## config.mk

```make
export PLATFORM = asap7
export DESIGN_NAME = hsv2rgb
export DESIGN_NICKNAME = d
export VERILOG_FILES = /design/src/rtl/hsv2rgb.sv
export SDC_FILE = /design/constraint.sdc
export NUM_CORES = 1
export LEC_CHECK = 0
export BUFFER_PORTS_ARGS = -buffer_cell BUFx2_ASAP7_75t_R
export CAP_MARGIN = 20
export CORE_ASPECT_RATIO = 0.5
export CORE_MARGIN = 1
export CORE_UTILIZATION = 30
export CORNER = TC
export CTS_BUF_LIST = BUFx4_ASAP7_75t_R BUFx8_ASAP7_75t_R
export DETAILED_ROUTE_END_ITERATION = 12
export PLACE_DENSITY = 0.45
export SYNTH_ARGS = -nofsm -noshare
export SYNTH_HDL_FRONTEND = slang
export SYNTH_SLANG_ARGS = --single-unit
```

## constraint.sdc

```tcl
# times in ps, capacitances in fF
create_clock -name clk -period 1270 [get_ports clk]
set_clock_uncertainty 20 [all_clocks]
set_input_delay 63.5 -clock clk [delete_from_list [all_inputs] [get_ports clk]]
set_output_delay 63.5 -clock clk [all_outputs]
set_load 0.5 [all_outputs]
```

## src/rtl/hsv2rgb.sv

```systemverilog
// HSV (9-bit hue, 5-bit chroma, 5-bit value) to packed RGB555 converter, iterative datapath.
// Optional macro HSV2RGB_ROUND_EN: round-half-up divide instead of truncating divide.
module hsv2rgb #(
    parameter int HUE_WRAP = 360,
    parameter int SECTOR_W = 60
) (
    input  logic        clk,
    input  logic        res,
    input  logic        read,
    input  logic [8:0]  hue,
    input  logic [4:0]  saturation,
    input  logic [4:0]  value,
    input  logic        hue_invalid,
    output logic [15:0] data,
    output logic        busy,
    output logic        done
);

    typedef enum logic [2:0] {
        S_IDLE, S_WRAP, S_SECTOR, S_MUL, S_DIV, S_PACK
    } state_t;

    localparam logic [10:0] HUE_W = 11'(HUE_WRAP);
    localparam logic [10:0] SEC_W = 11'(SECTOR_W);
    localparam logic [6:0]  DIV_D = 7'(SECTOR_W);
`ifdef HSV2RGB_ROUND_EN
    localparam logic [10:0] RND = 11'(SECTOR_W / 2);
`else
    localparam logic [10:0] RND = 11'd0;
`endif

    state_t      r_state;
    logic [8:0]  r_hue;
    logic [4:0]  r_s;
    logic [4:0]  r_v;
    logic        r_inv;
    logic [10:0] r_f;
    logic [2:0]  r_sector;
    logic [4:0]  r_mul_s;
    logic [10:0] r_p;
    logic [5:0]  r_rem;
    logic [3:0]  r_cnt;

    logic [4:0]  w_s_clamp;
    logic [4:0]  w_min;
    logic [10:0] w_p_sum;
    logic [6:0]  w_div_sh;
    logic        w_div_ge;
    logic [5:0]  w_div_rem;
    logic [4:0]  w_x;
    logic [4:0]  w_up;
    logic [4:0]  w_dn;
    logic [4:0]  w_r;
    logic [4:0]  w_g;
    logic [4:0]  w_b;

    assign w_s_clamp = (r_s > r_v) ? r_v : r_s;
    assign w_min     = r_v - r_s;
    assign w_p_sum   = r_p + (r_mul_s[0] ? r_f : 11'd0);
    assign w_div_sh  = {r_rem, r_p[10]};
    assign w_div_ge  = (w_div_sh >= DIV_D);
    assign w_div_rem = w_div_ge ? 6'(w_div_sh - DIV_D) : w_div_sh[5:0];
    // r_p holds the quotient by PACK; clamping to S' keeps min+x <= max
    assign w_x       = (r_p > {6'd0, r_s}) ? r_s : r_p[4:0];
    assign w_up      = w_min + w_x;
    assign w_dn      = r_v - w_x;

    always_comb begin
        w_r = r_v;
        w_g = w_up;
        w_b = w_min;
        case (r_sector)
            3'd1: begin w_r = w_dn;  w_g = r_v;   w_b = w_min; end
            3'd2: begin w_r = w_min; w_g = r_v;   w_b = w_up;  end
            3'd3: begin w_r = w_min; w_g = w_dn;  w_b = r_v;   end
            3'd4: begin w_r = w_up;  w_g = w_min; w_b = r_v;   end
            3'd5: begin w_r = r_v;   w_g = w_min; w_b = w_dn;  end
            default: ;
        endcase
    end

    always_ff @(posedge clk or posedge res) begin
        if (res) begin
            r_state  <= S_IDLE;
            r_hue    <= '0;
            r_s      <= '0;
            r_v      <= '0;
            r_inv    <= 1'b0;
            r_f      <= '0;
            r_sector <= '0;
            r_mul_s  <= '0;
            r_p      <= '0;
            r_rem    <= '0;
            r_cnt    <= '0;
            data     <= 16'h0000;
            busy     <= 1'b0;
            done     <= 1'b0;
        end else begin
            done <= 1'b0;
            case (r_state)
                S_IDLE: begin
                    if (read) begin
                        r_hue   <= hue;
                        r_s     <= saturation;
                        r_v     <= value;
                        r_inv   <= hue_invalid;
                        busy    <= 1'b1;
                        r_state <= S_WRAP;
                    end
                end
                S_WRAP: begin
                    r_sector <= '0;
                    r_p      <= '0;
                    if (r_inv) begin
                        // zero chroma makes every component equal to V
                        r_s     <= '0;
                        r_state <= S_PACK;
                    end else begin
                        r_s     <= w_s_clamp;
                        r_f     <= ({2'b00, r_hue} >= HUE_W) ? {2'b00, r_hue} - HUE_W
                                                            : {2'b00, r_hue};
                        r_state <= S_SECTOR;
                    end
                end
                S_SECTOR: begin
                    if (r_f >= SEC_W) begin
                        r_f      <= r_f - SEC_W;
                        r_sector <= r_sector + 3'd1;
                    end else begin
                        r_mul_s <= r_s;
                        r_p     <= '0;
                        r_cnt   <= 4'd4;
                        r_state <= S_MUL;
                    end
                end
                S_MUL: begin
                    r_mul_s <= r_mul_s >> 1;
                    r_f     <= r_f << 1;
                    if (r_cnt == 4'd0) begin
                        r_p     <= w_p_sum + RND;
                        r_rem   <= '0;
                        r_cnt   <= 4'd10;
                        r_state <= S_DIV;
                    end else begin
                        r_p   <= w_p_sum;
                        r_cnt <= r_cnt - 4'd1;
                    end
                end
                S_DIV: begin
                    r_rem <= w_div_rem;
                    r_p   <= {r_p[9:0], w_div_ge};
                    if (r_cnt == 4'd0)
                        r_state <= S_PACK;
                    else
                        r_cnt <= r_cnt - 4'd1;
                end
                S_PACK: begin
                    data    <= {1'b0, w_r, w_g, w_b};
                    done    <= 1'b1;
                    busy    <= 1'b0;
                    r_state <= S_IDLE;
                end
                default: r_state <= S_IDLE;
            endcase
        end
    end

endmodule

```

# Word-level counts from Yosys, hierarchy flattened
# Index checks and enable logic that the tools add are counted.
# word_totals
output_inout_bits	18
in_bits	23
regBits	80
# classes
n_lt_le_gt_ge	5
n_addsub	9
n_mux	35
n_eq_ne	18
n_reduce_logical	24
# op_table
op	count
$mux 11	5
$pmux 5 s3	3
$pmux 11 s4	1
$pmux 11 s3	1
$mux 5	5
$pmux 5 s2	2
$mux 3	6
$pmux 3 s5	1
$ne 2x2->1 const B	7
$eq 3x2->1 const B	4
$eq 3x3->1 const B	4
$mux 4	3
$mux 6	2
$pmux 4 s3	1
$pmux 6 s2	1
$reduce_and 2->1	6
$add 11x11->11	1
$ge 11x6->1 const B	1
$gt 11x5->1	1
$sub 11x6->11 const B	1
$reduce_bool 2->1	5
$sub 5x5->5	2
$sub 9x9->10 const B	1
$ge 9x9->1 const B	1
other kinds (18)	26

# Depth between registers and ports, before layout
# Gate-level depths: netlist of run 1.
# logic_depth
word_depth	4
mapped_depth	17
mapped_depth_nobuf	15

# Worst setup path before layout of run 1
# No wires, ideal clock.
# synth_timing
path_kind	reg-to-reg
startpoint	reg r_s[3]
endpoint	reg data[2]
path_slack_ps	712.1
arrival_ps	513.2
stages_incl_launch_ff	14
cell_sequence	DFFASRHQNx1 > XNOR2x2 > OA211x2 > AND4x1 > AND2x2 > OR3x1 > OA21x2 > AND2x2 > FAx1 > FAx1 > OR3x1 > OA211x2 > OA211x2 > AOI21x1
# synth_between
elab_chain_len	4
# synth_lines
element	line	rtl
start, declared	34	logic [4:0] r_s;
start signal, assigned	104	r_s <= saturation;
start signal, assigned	119	r_s <= w_s_clamp;
$gt 11x5->1 *	64	assign w_x = (r_p > {6'd0, r_s}) ? r_s : r_p[4:0];
$mux 5 *	64	
$add 5x5->5 or $sub 5x5->5 (tied branches)	65, 66	
$pmux 5 s3 *	72	case (r_sector)
end signal, assigned	158	data <= {1'b0, w_r, w_g, w_b};
end, declared	14	output logic [15:0] data,
# Every way passes the cells marked *; elsewhere a longest branch is shown, timed or not.
# A chain may end at the register's enable or synchronous reset.

# Final worst setup path of run 1
# layout_timing
startpoint	reg r_p[3]
endpoint	reg data[2]
# layout_between
elab_chain_len	4
# layout_lines
element	line	rtl
start, declared	40	logic [10:0] r_p;
start signal, assigned	140	r_p <= w_p_sum + RND;
start signal, assigned	145	r_p <= w_p_sum;
start signal, assigned	151	r_p <= {r_p[9:0], w_div_ge};
$gt 11x5->1 *	64	
$mux 5 *	64	
$add 5x5->5 or $sub 5x5->5 (tied branches)	65, 66	
$pmux 5 s3 *	72	
# Marked as above.

==> reports/results.ini, run 1 <==
[routing]
drc = 0
drt_first_iter_violations = 200
post_drt_wl_per_cell_um = 2.45
wl_m3_um = 1030
wirelength_um = 2120
ant_nets = 0
vias = 6633
wirelength_m2_um = 928
first_pass_iters = 4
wl_m4_um = 121
viasPerCell = 7.68

[setup_path]
timing.rr.end = data[2]$_DFFE_PP0P_
critPathMaxFanout = 12
r2r-start = r_p[3]$_DFFE_PP0P_
critPathSlowestCell = DFFASRHQNx1
cp_common_cell = OA211x2
required_ps = 1286
reg2reg_slack_ps = 662
endpoint = data[2]$_DFFE_PP0P_
crit_type = reg2reg
startpoint = r_p[3]$_DFFE_PP0P_
arrival_ps = 623
path_cells = XNOR2x2, OA211x2, AND4x1, AND2x2, OR3x1, OA21x2, AND2x2, FAx1, FAx1, OR3x1, OA211x2, OA211x2, AOI21x1
end_kind = register
critPathLaunchType = register
cp_slowest_stage_delay_ps = 100
ff2ff_path_depth = 13

[die]
die_w_um = 26.5
pin_count = 41
row_count = 45
initial_core_util_pct = 30.4
die_y_um = 14.3
die_area_um2 = 379
coreArea_um2 = 297

[power]
seqPwrFrac_pct = 26.6
p_int_w = 0.000381
power_frac_comb_pct = 64.4
switching_share_pct = 45.2
power_switching_w = 0.000315
leakagePower_nw = 66.8
clock_power_share_pct = 9.0
peakVddDrop_v = 0.00175
power_density_nw_per_um2 = 7110

[finish]
drive_gt1_share_pct = 30.1
area_delta_synth_final_pct = 8.31
diodes = 0
nNetsFinal = 802
final_cell_count_no_fill = 864

[placed_design]
gp_congestion = 0.548
dp.cells = 848
io_buffers = 39
dp_hpwl_um = 1530

[yosys]
synthTopCellsByArea = DFFASRHQNx1 34%, AO21x1 6.4%, OA21x2 6.1%
yosysWarnings = 1
netlist_instances = 689
ys.flop_type = DFFASRHQNx1
synthesis.area_um2 = 90.3
syn_avg_cell_area_um2 = 0.131
synth.yosys.seq_area_share_pct = 33.6
synth_largest_area_cell = DFFASRHQNx1
synth_cell_types = 44
synth-seq-cells = 80
synth.top_cell.area_share_pct = 33.6
async_reset_ff_share_pct = 100

[outcome]
status = finished, final reports clean

[sta]
finalHoldViolations = 0
tns_ps = 0
slew_headroom_pct = 35.4
clock.fmax_ghz = 1.65
worst_slew_pin_slew_ps = 207
fin_crit_sh_pct = 47.9
grt_setup_unrepaired = false
slew_violations = 0
hold_ws_ps = 8.49
setup_viol = 0
min_period_ps = 608

[clocking]
path_clk_slew_ps = 18
clockRootBuffer = BUFx8
numCtsBuffers = 9
h-tree-depth = 3
clockBufferDepth = 2
cts_tree = built
postCtsSetupRepairBufs = 0
clock_sinks = 80
ctsResizeCount = 0
cts_hold_buffers = 0
clk_latency_ps = 58

[global_route]
grt_max_degree = 49
grt_pass1_vias = 5922
grt_usage_pct = 6.92
overflow = 0
grt_first_pass_wirelength_um = 3310

[worst_hold_path]
hold_path_class = in2reg

[job]
maxCapViolations = 0

power groups by stage:
stage               Combinational, W  Sequential (W)  Clock (W)
finish                      0.000448        0.000185  0.0000628
global route                0.000471        0.000190  0.0000672
global placement            0.000448        0.000187          0
CTS                         0.000448        0.000186  0.0000646
floorplan                   0.000443        0.000147          0
detailed placement          0.000447        0.000187          0
cell type report:
type | count | area (um2)
tie | 81 | 3.54
clock buffer | 12 | 2.10
timing repair buffer | 40 | 2.93
fill | 1443 | 199
sequential | 80 | 30.3
clock inverter | 4 | 0.321
tap | 90 | 2.62
inverter | 74 | 3.28
multi-input combinational | 483 | 52.7
kinds of logic after synthesis:
kind of cell	after synthesis	share of synthesized area, %
AO/OA/AOI/OAI	238	30.0
AND/OR/NAND/NOR	197	19.4
buffers and inverters	124	7.97
flip-flops	80	33.6
XOR/XNOR	35	6.23
adder cells (fa/ha/maj)	13	2.70
other	2	0.0968
state kept, by name, indices dropped and copies added (netlist names), 5 cells and up:
signal   flops
data        15
r_f         11
r_hue        9
r_mul_s      5
r_p         11
r_rem        6
r_s          5
r_v          5
worst max-delay path, delay by kind of cell, from the launching register on:
kind | cells | cell delay [ps]
flip-flops | 1 | 100
AND/OR/NAND/NOR | 5 | 139
XOR/XNOR | 1 | 48
AO/OA/AOI/OAI | 5 | 148
adder cells (fa/ha/maj) | 2 | 131
how the worst min path moves through the flow:
stage / startpoint / endpoint / slack (ps) / cells after the start
2_1_floorplan: data[1]$_DFFE_PP0P_ / data[1]$_DFFE_PP0P_ / 35 / 1
3_3_place_gp: data[1]$_DFFE_PP0P_ / data[1]$_DFFE_PP0P_ / 37 / 1
3_5_place_dp: data[1]$_DFFE_PP0P_ / data[1]$_DFFE_PP0P_ / 37 / 1
4_1_cts: hue[5] / r_hue[5]$_DFFE_PP0P_ / 6 / 2
5_1_grt: hue[4] / r_hue[4]$_DFFE_PP0P_ / 4 / 2
6_report: hue[5] / r_hue[5]$_DFFE_PP0P_ / 8 / 2
cells in the final DEF, fill, tap and decap left out, types with 3 or more instances in the layout:
cell type	n
AND2x2	27
AND3x1	32
AO21x1	66
INVx1	71
AO22x1	3
XNOR2x2	28
NAND2x1	47
TIEHIx1	80
AOI21x1	16
DFFASRHQNx1	80
INVx3	3
MAJx2	3
NOR2x1	19
OA211x2	19
OR4x1	4
XOR2x2	6
FAx1	10
OA22x2	4
OR2x2	21
INVx2	3
OAI22x1	16
OA222x2	3
BUFx2	39
AND4x1	5
AO221x1	16
AO32x1	11
OAI21x1	19
OR3x1	37
OA21x2	54
BUFx8	12
synth_stat cells (all sizes together) (10+ instances only):
cell type / instances
AND2: 27
AND3: 33
AO21: 66
AO221: 16
AO32: 11
AOI21: 16
BUF: 50
DFFASRHQN: 80
FA: 10
INV: 74
NAND2: 47
NOR2: 19
OA21: 54
OA211: 19
OAI21: 19
OAI22: 16
OR2: 21
OR3: 38
XNOR2: 29
per-stage QoR:
stage	setup WS, ps	cell area (um2)	util (%)	power [W]
3_3_place_gp	671	95.4	32.1	0.000635
3_5_place_dp	664	95.4	32.1	0.000634
5_1_grt	637	97.8	32.9	0.000729
6_report	662	97.8	32.9	0.000696
4_1_cts	662	97.8	32.9	0.000699
2_1_floorplan	712	93.8	-	0.000590
per-layer routing:
metal | vias to the layer above | track usage, % | part of all wire [%]
M1 | 2459 | - | -
M2 | 3870 | 17.0 | 44
M3 | 259 | 13.3 | 49
M4 | 45 | 2.24 | 5.7
M5 | 0 | 1.22 | 1.8
M6 | 0 | 0 | 0
M7 | - | 0 | 0
Note: power is estimated with default switching activity, not from simulation.
==> run 2, diff against run 1 <==
PLACE_DENSITY = 0.47   (was 0.45)
clock period = 530 ps   (was 1270 ps; I/O delays follow)
==> reports/results.ini, run 2 (same netlist as run 1, synthesis figures left out) <==
[clocking]
clockBufferDepth = 2  ; unchanged
clockRootBuffer = BUFx8
clock_sinks = 80  ; unchanged
clk_latency_ps = 57  ; about the same
path_clk_slew_ps = 17  ; about the same
numCtsBuffers = 9  ; unchanged
cts_tree = built
h-tree-depth = 3  ; unchanged

[finish]
drive_gt1_share_pct = 36.6  ; +6.5 points
final_cell_mix = 80 x DFFASRHQNx1, 80 x TIEHIx1, 75 x BUFx2
area_delta_synth_final_pct = 15.7
fin_area_um2 = 105  ; +6.9%
fillCellCount = 1460  ; +1.2%
diodes = 0  ; unchanged
reg_top3 = data x15, r_f x11, r_p x11
final_cell_count_no_fill = 943  ; +9.1%
nNetsFinal = 882  ; +10%
regMostFlops = data
largest_reg_flops = 15  ; unchanged

[die]
die_area_um2 = 379  ; unchanged
initial_core_util_pct = 30.4  ; unchanged
row_count = 45  ; unchanged
die_y_um = 14.3  ; unchanged
pin_count = 41  ; unchanged
coreArea_um2 = 297  ; unchanged
die_w_um = 26.5  ; unchanged

[global_route]
grt_usage_pct = 7.07  ; +0.15 points
top_usage_layer = M2
use_m3_pct = 13.7  ; +0.47 points
grt_first_pass_wirelength_um = 3380  ; +2.0%
grt_pass1_vias = 6303  ; +6.4%
use_m2_pct = 16.5  ; -0.48 points
use_m4_pct = 2.41  ; +0.17 points
grt_max_degree = 47  ; -4.1%
overflow = 0  ; unchanged

[setup_path]
reg2reg_slack_ps = -3  ; -665 ps
cp_common_cell = OA211x2
crit_type = reg2reg
crit_buf_inv = 1  ; +1
arrival_ps = 551  ; -73 ps
worstSetupPathDepth = 14  ; +1
critPathLaunchType = register
critPathSlowestCell = DFFASRHQNx1
cp_slowest_stage_delay_ps = 65  ; -35 ps
critPathTopFamily = compound AO/OA/AOI/OAI gates
path_cells = XNOR2x2, OA211x2, AND4x1, AND2x2, OR3x1, OA21x2, AND2x4, FAx1, FAx1, BUFx3, OR3x1, OA211x2, OA211x2, AOI21x1
ff2ff_path_depth = 14  ; +1
critPathMaxFanout = 4  ; -8
required_ps = 548  ; -738 ps
end_kind = register

[routing]
viasPerCell = 7.50  ; -2.3%
vias = 7075  ; +6.7%
post_drt_wl_per_cell_um = 2.32  ; -5.3%
ant_nets = 0  ; unchanged
first_pass_iters = 4  ; unchanged
drc = 0  ; unchanged
drt_first_iter_violations = 116  ; -42%
wirelength_um = 2190  ; +3.3%

[sta]
grt_setup_unrepaired = true
fin_ws_ps = -2.79  ; -665 ps
finalHoldViolations = 1  ; +1
slew_violations = 0  ; unchanged
clock.fmax_ghz = 1.88  ; +14%
setup_viol = 1  ; +1
hold_ws_ps = -0.114  ; -8.61 ps
fin_crit_sh_pct = 101  ; +53 points
slew_headroom_pct = 29.2  ; -6.2 points
min_period_ps = 533  ; -75.0 ps
tns_ps = -2.79  ; -2.79 ps
worst_slew_pin_slew_ps = 227  ; +20.0 ps

[power]
clock_power_share_pct = 8.6  ; -0.4 points
seqPwrFrac_pct = 21.7  ; -4.9 points
p_int_w = 0.000981  ; +160%
leakagePower_nw = 75.5  ; +13%
power_switching_w = 0.000770  ; +140%
power_frac_comb_pct = 69.7  ; +5.3 points
peakVddDrop_v = 0.00443  ; +150%
finalPower_w = 0.00175  ; +150%
power_density_nw_per_um2 = 16700  ; +140%
switching_share_pct = 44.0  ; -1.2 points

[placed_design]
gp_congestion = 0.562  ; +2.5%
placed_area_um2 = 99.2  ; +3.9%
dp.cells = 889  ; +4.8%
post-place-ws_ps = -8.36  ; -673 ps
io_buffers = 39  ; unchanged
dp_hpwl_um = 1620  ; +6.1%

[worst_hold_path]
hold_path_class = in2async

[job]
maxCapViolations = 0  ; unchanged

[outcome]
violations = hold timing, setup timing
status = complete, but fails checks

-- run 2: changes by cell type in the layout (fill, tap and decap cells not counted), moves of 3 or more --
| cell | before | now |
|---|---|---|
| INVx3 | 3 | 0 |
| BUFx3 | 1 | 42 |
| BUFx2 | 39 | 75 |
| BUFx6f | 0 | 3 |
-- run 2: cell type report --
class | instances | area [um2] | share of cell area (%)
flip-flops and latches | 80 | 30.3 | 29.0
clock buffers | 13 | 2.27 | 2.18
inverters | 74 | 3.28 | 3.14
tie cells | 81 | 3.54 | 3.39
multi-input cells | 483 | 52.8 | 50.5
repair buffers | 120 | 9.58 | 9.16
clock inverters | 2 | 0.146 | 0.139
well taps | 90 | 2.62 | 2.51
-- run 2: repair_timing --
item	in CTS	in global routing
pin swaps	2	4
resized for setup	0	2
setup buffers	0	3
setup endpoints to repair	1	6
gates cloned	0	0
hold buffers	36	0
endpoints found under the hold margin	21	0
-- run 2: layer usage --
layer  vias up  share of wire, %  wire [um]
M7           -                 0          0
M6           0                 0          0
M5           0               2.9         64
M4          73               7.0        154
M3         304                48       1060
M2        4080                42        916
M1        2618                 -          -
-- run 2: metrics by stage --
| step | hold WS, ps | util [%] |
|---|---|---|
| 6_report | -0.114 | 35.2 |
| 5_1_grt | 1.33 | 35.2 |
| 4_1_cts | 1.72 | 35.1 |
| 3_5_place_dp | 33.9 | 33.4 |
| 3_3_place_gp | 33.6 | 33.4 |
| 2_1_floorplan | 17.2 | - |
-- run 2: power groups by stage --
stage,Combinational [W],Sequential [W],Clock (W)
5_1_grt,0.00127,0.000388,0.000161
3_3_place_gp,0.00120,0.000385,0
4_1_cts,0.00121,0.000381,0.000155
3_5_place_dp,0.00120,0.000385,0
2_1_floorplan,0.00106,0.000353,0
6_report,0.00122,0.000380,0.000151
-- run 2: path summary, 6_finish.rpt --
| check | startpoint | to |
|---|---|---|
| max in group asynchronous | res | r_rem[4]$_DFFE_PP0P_ |
| max | r_p[3]$_DFFE_PP0P_ | data[2]$_DFFE_PP0P_ |
| min reg2reg | data[1]$_DFFE_PP0P_ | data[1]$_DFFE_PP0P_ |
| min in group clk | hue[1] | r_hue[1]$_DFFE_PP0P_ |
| min | res | data[11]$_DFFE_PP0P_ |
| max reg2reg | r_p[3]$_DFFE_PP0P_ | data[2]$_DFFE_PP0P_ |
==> run 3, diff against run 2 <==
CORE_UTILIZATION = 55   (was 30)
PLACE_DENSITY = 0.76   (was 0.47)
==> reports/results.ini, run 3 (same netlist as run 1, synthesis figures left out) <==
[finish]
diodes = 0  ; unchanged
final_cell_mix = 98 x BUFx2, 80 x DFFASRHQNx1, 80 x TIEHIx1
largest_reg_flops = 15  ; unchanged
reg_top3 = data x15, r_f x11, r_p x11
fin_area_um2 = 105  ; +0.29%
fillCellCount = 840  ; -42%
regMostFlops = data
mostFrequentLayoutCell = BUFx2
area_delta_synth_final_pct = 16.1
drive_gt1_share_pct = 38.1  ; +1.6 points
nNetsFinal = 901  ; +2.2%

[outcome]
violations = setup timing
status = complete, but fails checks

[worst_hold_path]
hold_path_class = in2reg
hold_path_end = r_state[2]$_DFFE_PP0P_
min_from = read
hold_path_depth = 5

[routing]
vias = 7116  ; +0.58%
ant_nets = 0  ; unchanged
first_pass_iters = 4  ; unchanged
drc = 0  ; unchanged
wirelength_um = 1870  ; -15%
viasPerCell = 7.58  ; +1.0%
post_drt_wl_per_cell_um = 1.99  ; -14%
drt_first_iter_violations = 228  ; +97%

[sta]
fin_ws_ps = -1.57  ; +1.22 ps
slew_violations = 0  ; unchanged
clock.fmax_ghz = 1.88  ; +0.23%
setup_viol = 1  ; unchanged
slew_headroom_pct = 39.2  ; +10 points
fin_crit_sh_pct = 100  ; -0.23 points
worst_slew_pin_slew_ps = 195  ; -32.1 ps
hold_ws_ps = 3.79  ; +3.90 ps
grt_setup_unrepaired = true
finalHoldViolations = 0  ; -1
min_period_ps = 532  ; -1.22 ps
tns_ps = -1.57  ; +1.22 ps

[clocking]
h-tree-depth = 3  ; unchanged
numCtsBuffers = 9  ; unchanged
path_clk_slew_ps = 29  ; +12 ps
cts_tree = built
clk_latency_ps = 67  ; +10 ps
clockBufferDepth = 2  ; unchanged
clock_sinks = 80  ; unchanged
clockRootBuffer = BUFx4

[placed_design]
post-place-ws_ps = -5.87  ; +2.49 ps
dp_hpwl_um = 1380  ; -15%
placed_area_um2 = 98.0  ; -1.2%
gp_congestion = 0.598  ; +6.4%
io_buffers = 39  ; unchanged

[die]
initial_core_util_pct = 56.0  ; +26 points
die_w_um = 20.1  ; -24%
row_count = 33  ; -27%
die_y_um = 11.1  ; -22%
die_area_um2 = 223  ; -41%
coreArea_um2 = 161  ; -46%
pin_count = 41  ; unchanged

[setup_path]
timing.rr.end = data[2]$_DFFE_PP0P_
end_kind = register
reg2reg_slack_ps = -2  ; about the same
critPathMaxFanout = 4  ; unchanged
ff2ff_path_depth = 14  ; unchanged
arrival_ps = 560  ; +9 ps
startpoint = r_p[4]$_DFFE_PP0P_
required_ps = 558  ; +10 ps
crit_type = reg2reg
r2r-start = r_p[4]$_DFFE_PP0P_
critPathLaunchType = register

[job]
maxCapViolations = 0  ; unchanged

[global_route]
overflow = 0  ; unchanged
grt_pass1_vias = 6364  ; +0.97%
grt_max_degree = 81  ; +72%
grt_usage_pct = 10.2  ; +3.2 points
grt_first_pass_wirelength_um = 3010  ; -11%

[power]
peakVddDrop_v = 0.00530  ; +20%
leakagePower_nw = 75.4  ; about the same
power_density_nw_per_um2 = 16500  ; -1.8%
finalPower_w = 0.00173  ; -1.5%

-- run 3: cell count changes in the layout (fill, tap and decap cells not counted) --
cell	change
INVx5	+2
BUFx4	+9
INVx1	-1
INVx4	+1
BUFx8	-13
BUFx2	+23
BUFx3	-3
AND2x4	+1
CKINVDCx5p33	+2
AND2x2	-1
INVx8	+1
BUFx6f	-1
-- run 3: final cells by class --
cell class | count | area (um2) | share of cell area, %
tie cells | 81 | 3.54 | 3.38
inverters | 74 | 3.30 | 3.14
clock inverters | 7 | 1.17 | 1.11
flip-flops and latches | 80 | 30.3 | 28.9
multi-input cells | 483 | 52.8 | 50.4
well taps | 66 | 1.92 | 1.84
clock buffers | 9 | 0.919 | 0.876
repair buffers | 139 | 10.8 | 10.3
-- run 3: timing repair --
item	4_1_cts	5_1_grt
setup endpoints to repair	1	6
pin swaps	0	3
hold buffers	58	1
gates cloned	0	0
hold endpoints to repair	101	5
setup buffers	1	3
resized for setup	1	1
-- run 3: how the worst max path moves through the flow --
stage	endpoint	slack, ps
global route	data[2]$_DFFE_PP0P_	-13
detailed placement	data[2]$_DFFE_PP0P_	-6
CTS	data[2]$_DFFE_PP0P_	-1
finish	data[2]$_DFFE_PP0P_	-2
floorplan	data[2]$_DFFE_PP0P_	-26
global placement	data[2]$_DFFE_PP0P_	2
-- run 3: routing by layer --
layer	vias to the layer above	routed length, um	GRT usage, %
M3	492	948	21.6
M1	2660	-	-
M7	-	0	0
M4	43	212	2.39
M6	0	0	0
M5	2	33	1.55
M2	3919	673	24.2
-- run 3: through the flow --
step / instances / utilization [%]
2_1_floorplan: 768 / -
3_3_place_gp: 860 / 60.8
3_5_place_dp: 860 / 60.8
4_1_cts: 935 / 64.8
5_1_grt: 939 / 65.1
6_report: 939 / 65.1
-- run 3: worst max-delay path: stages, from the launching register on --
cell         delay [ps]
DFFASRHQNx1          66
XNOR2x2              38
OA211x2              40
AND4x1               22
AND2x2               25
OR3x1                29
OA21x2               24
AND2x4               23
FAx1                 33
FAx1                 53
BUFx3                28
OR3x1                28
OA211x2              35
OA211x2              34
AOI21x1              13
-- run 3: power breakdown --
part	switching [W]	internal [W]	total, W
clock	0.0000746	0.0000395	0.000114
combinational	0.000597	0.000626	0.00122
sequential	0.000102	0.000285	0.000388
total	0.000774	0.000951	0.00173
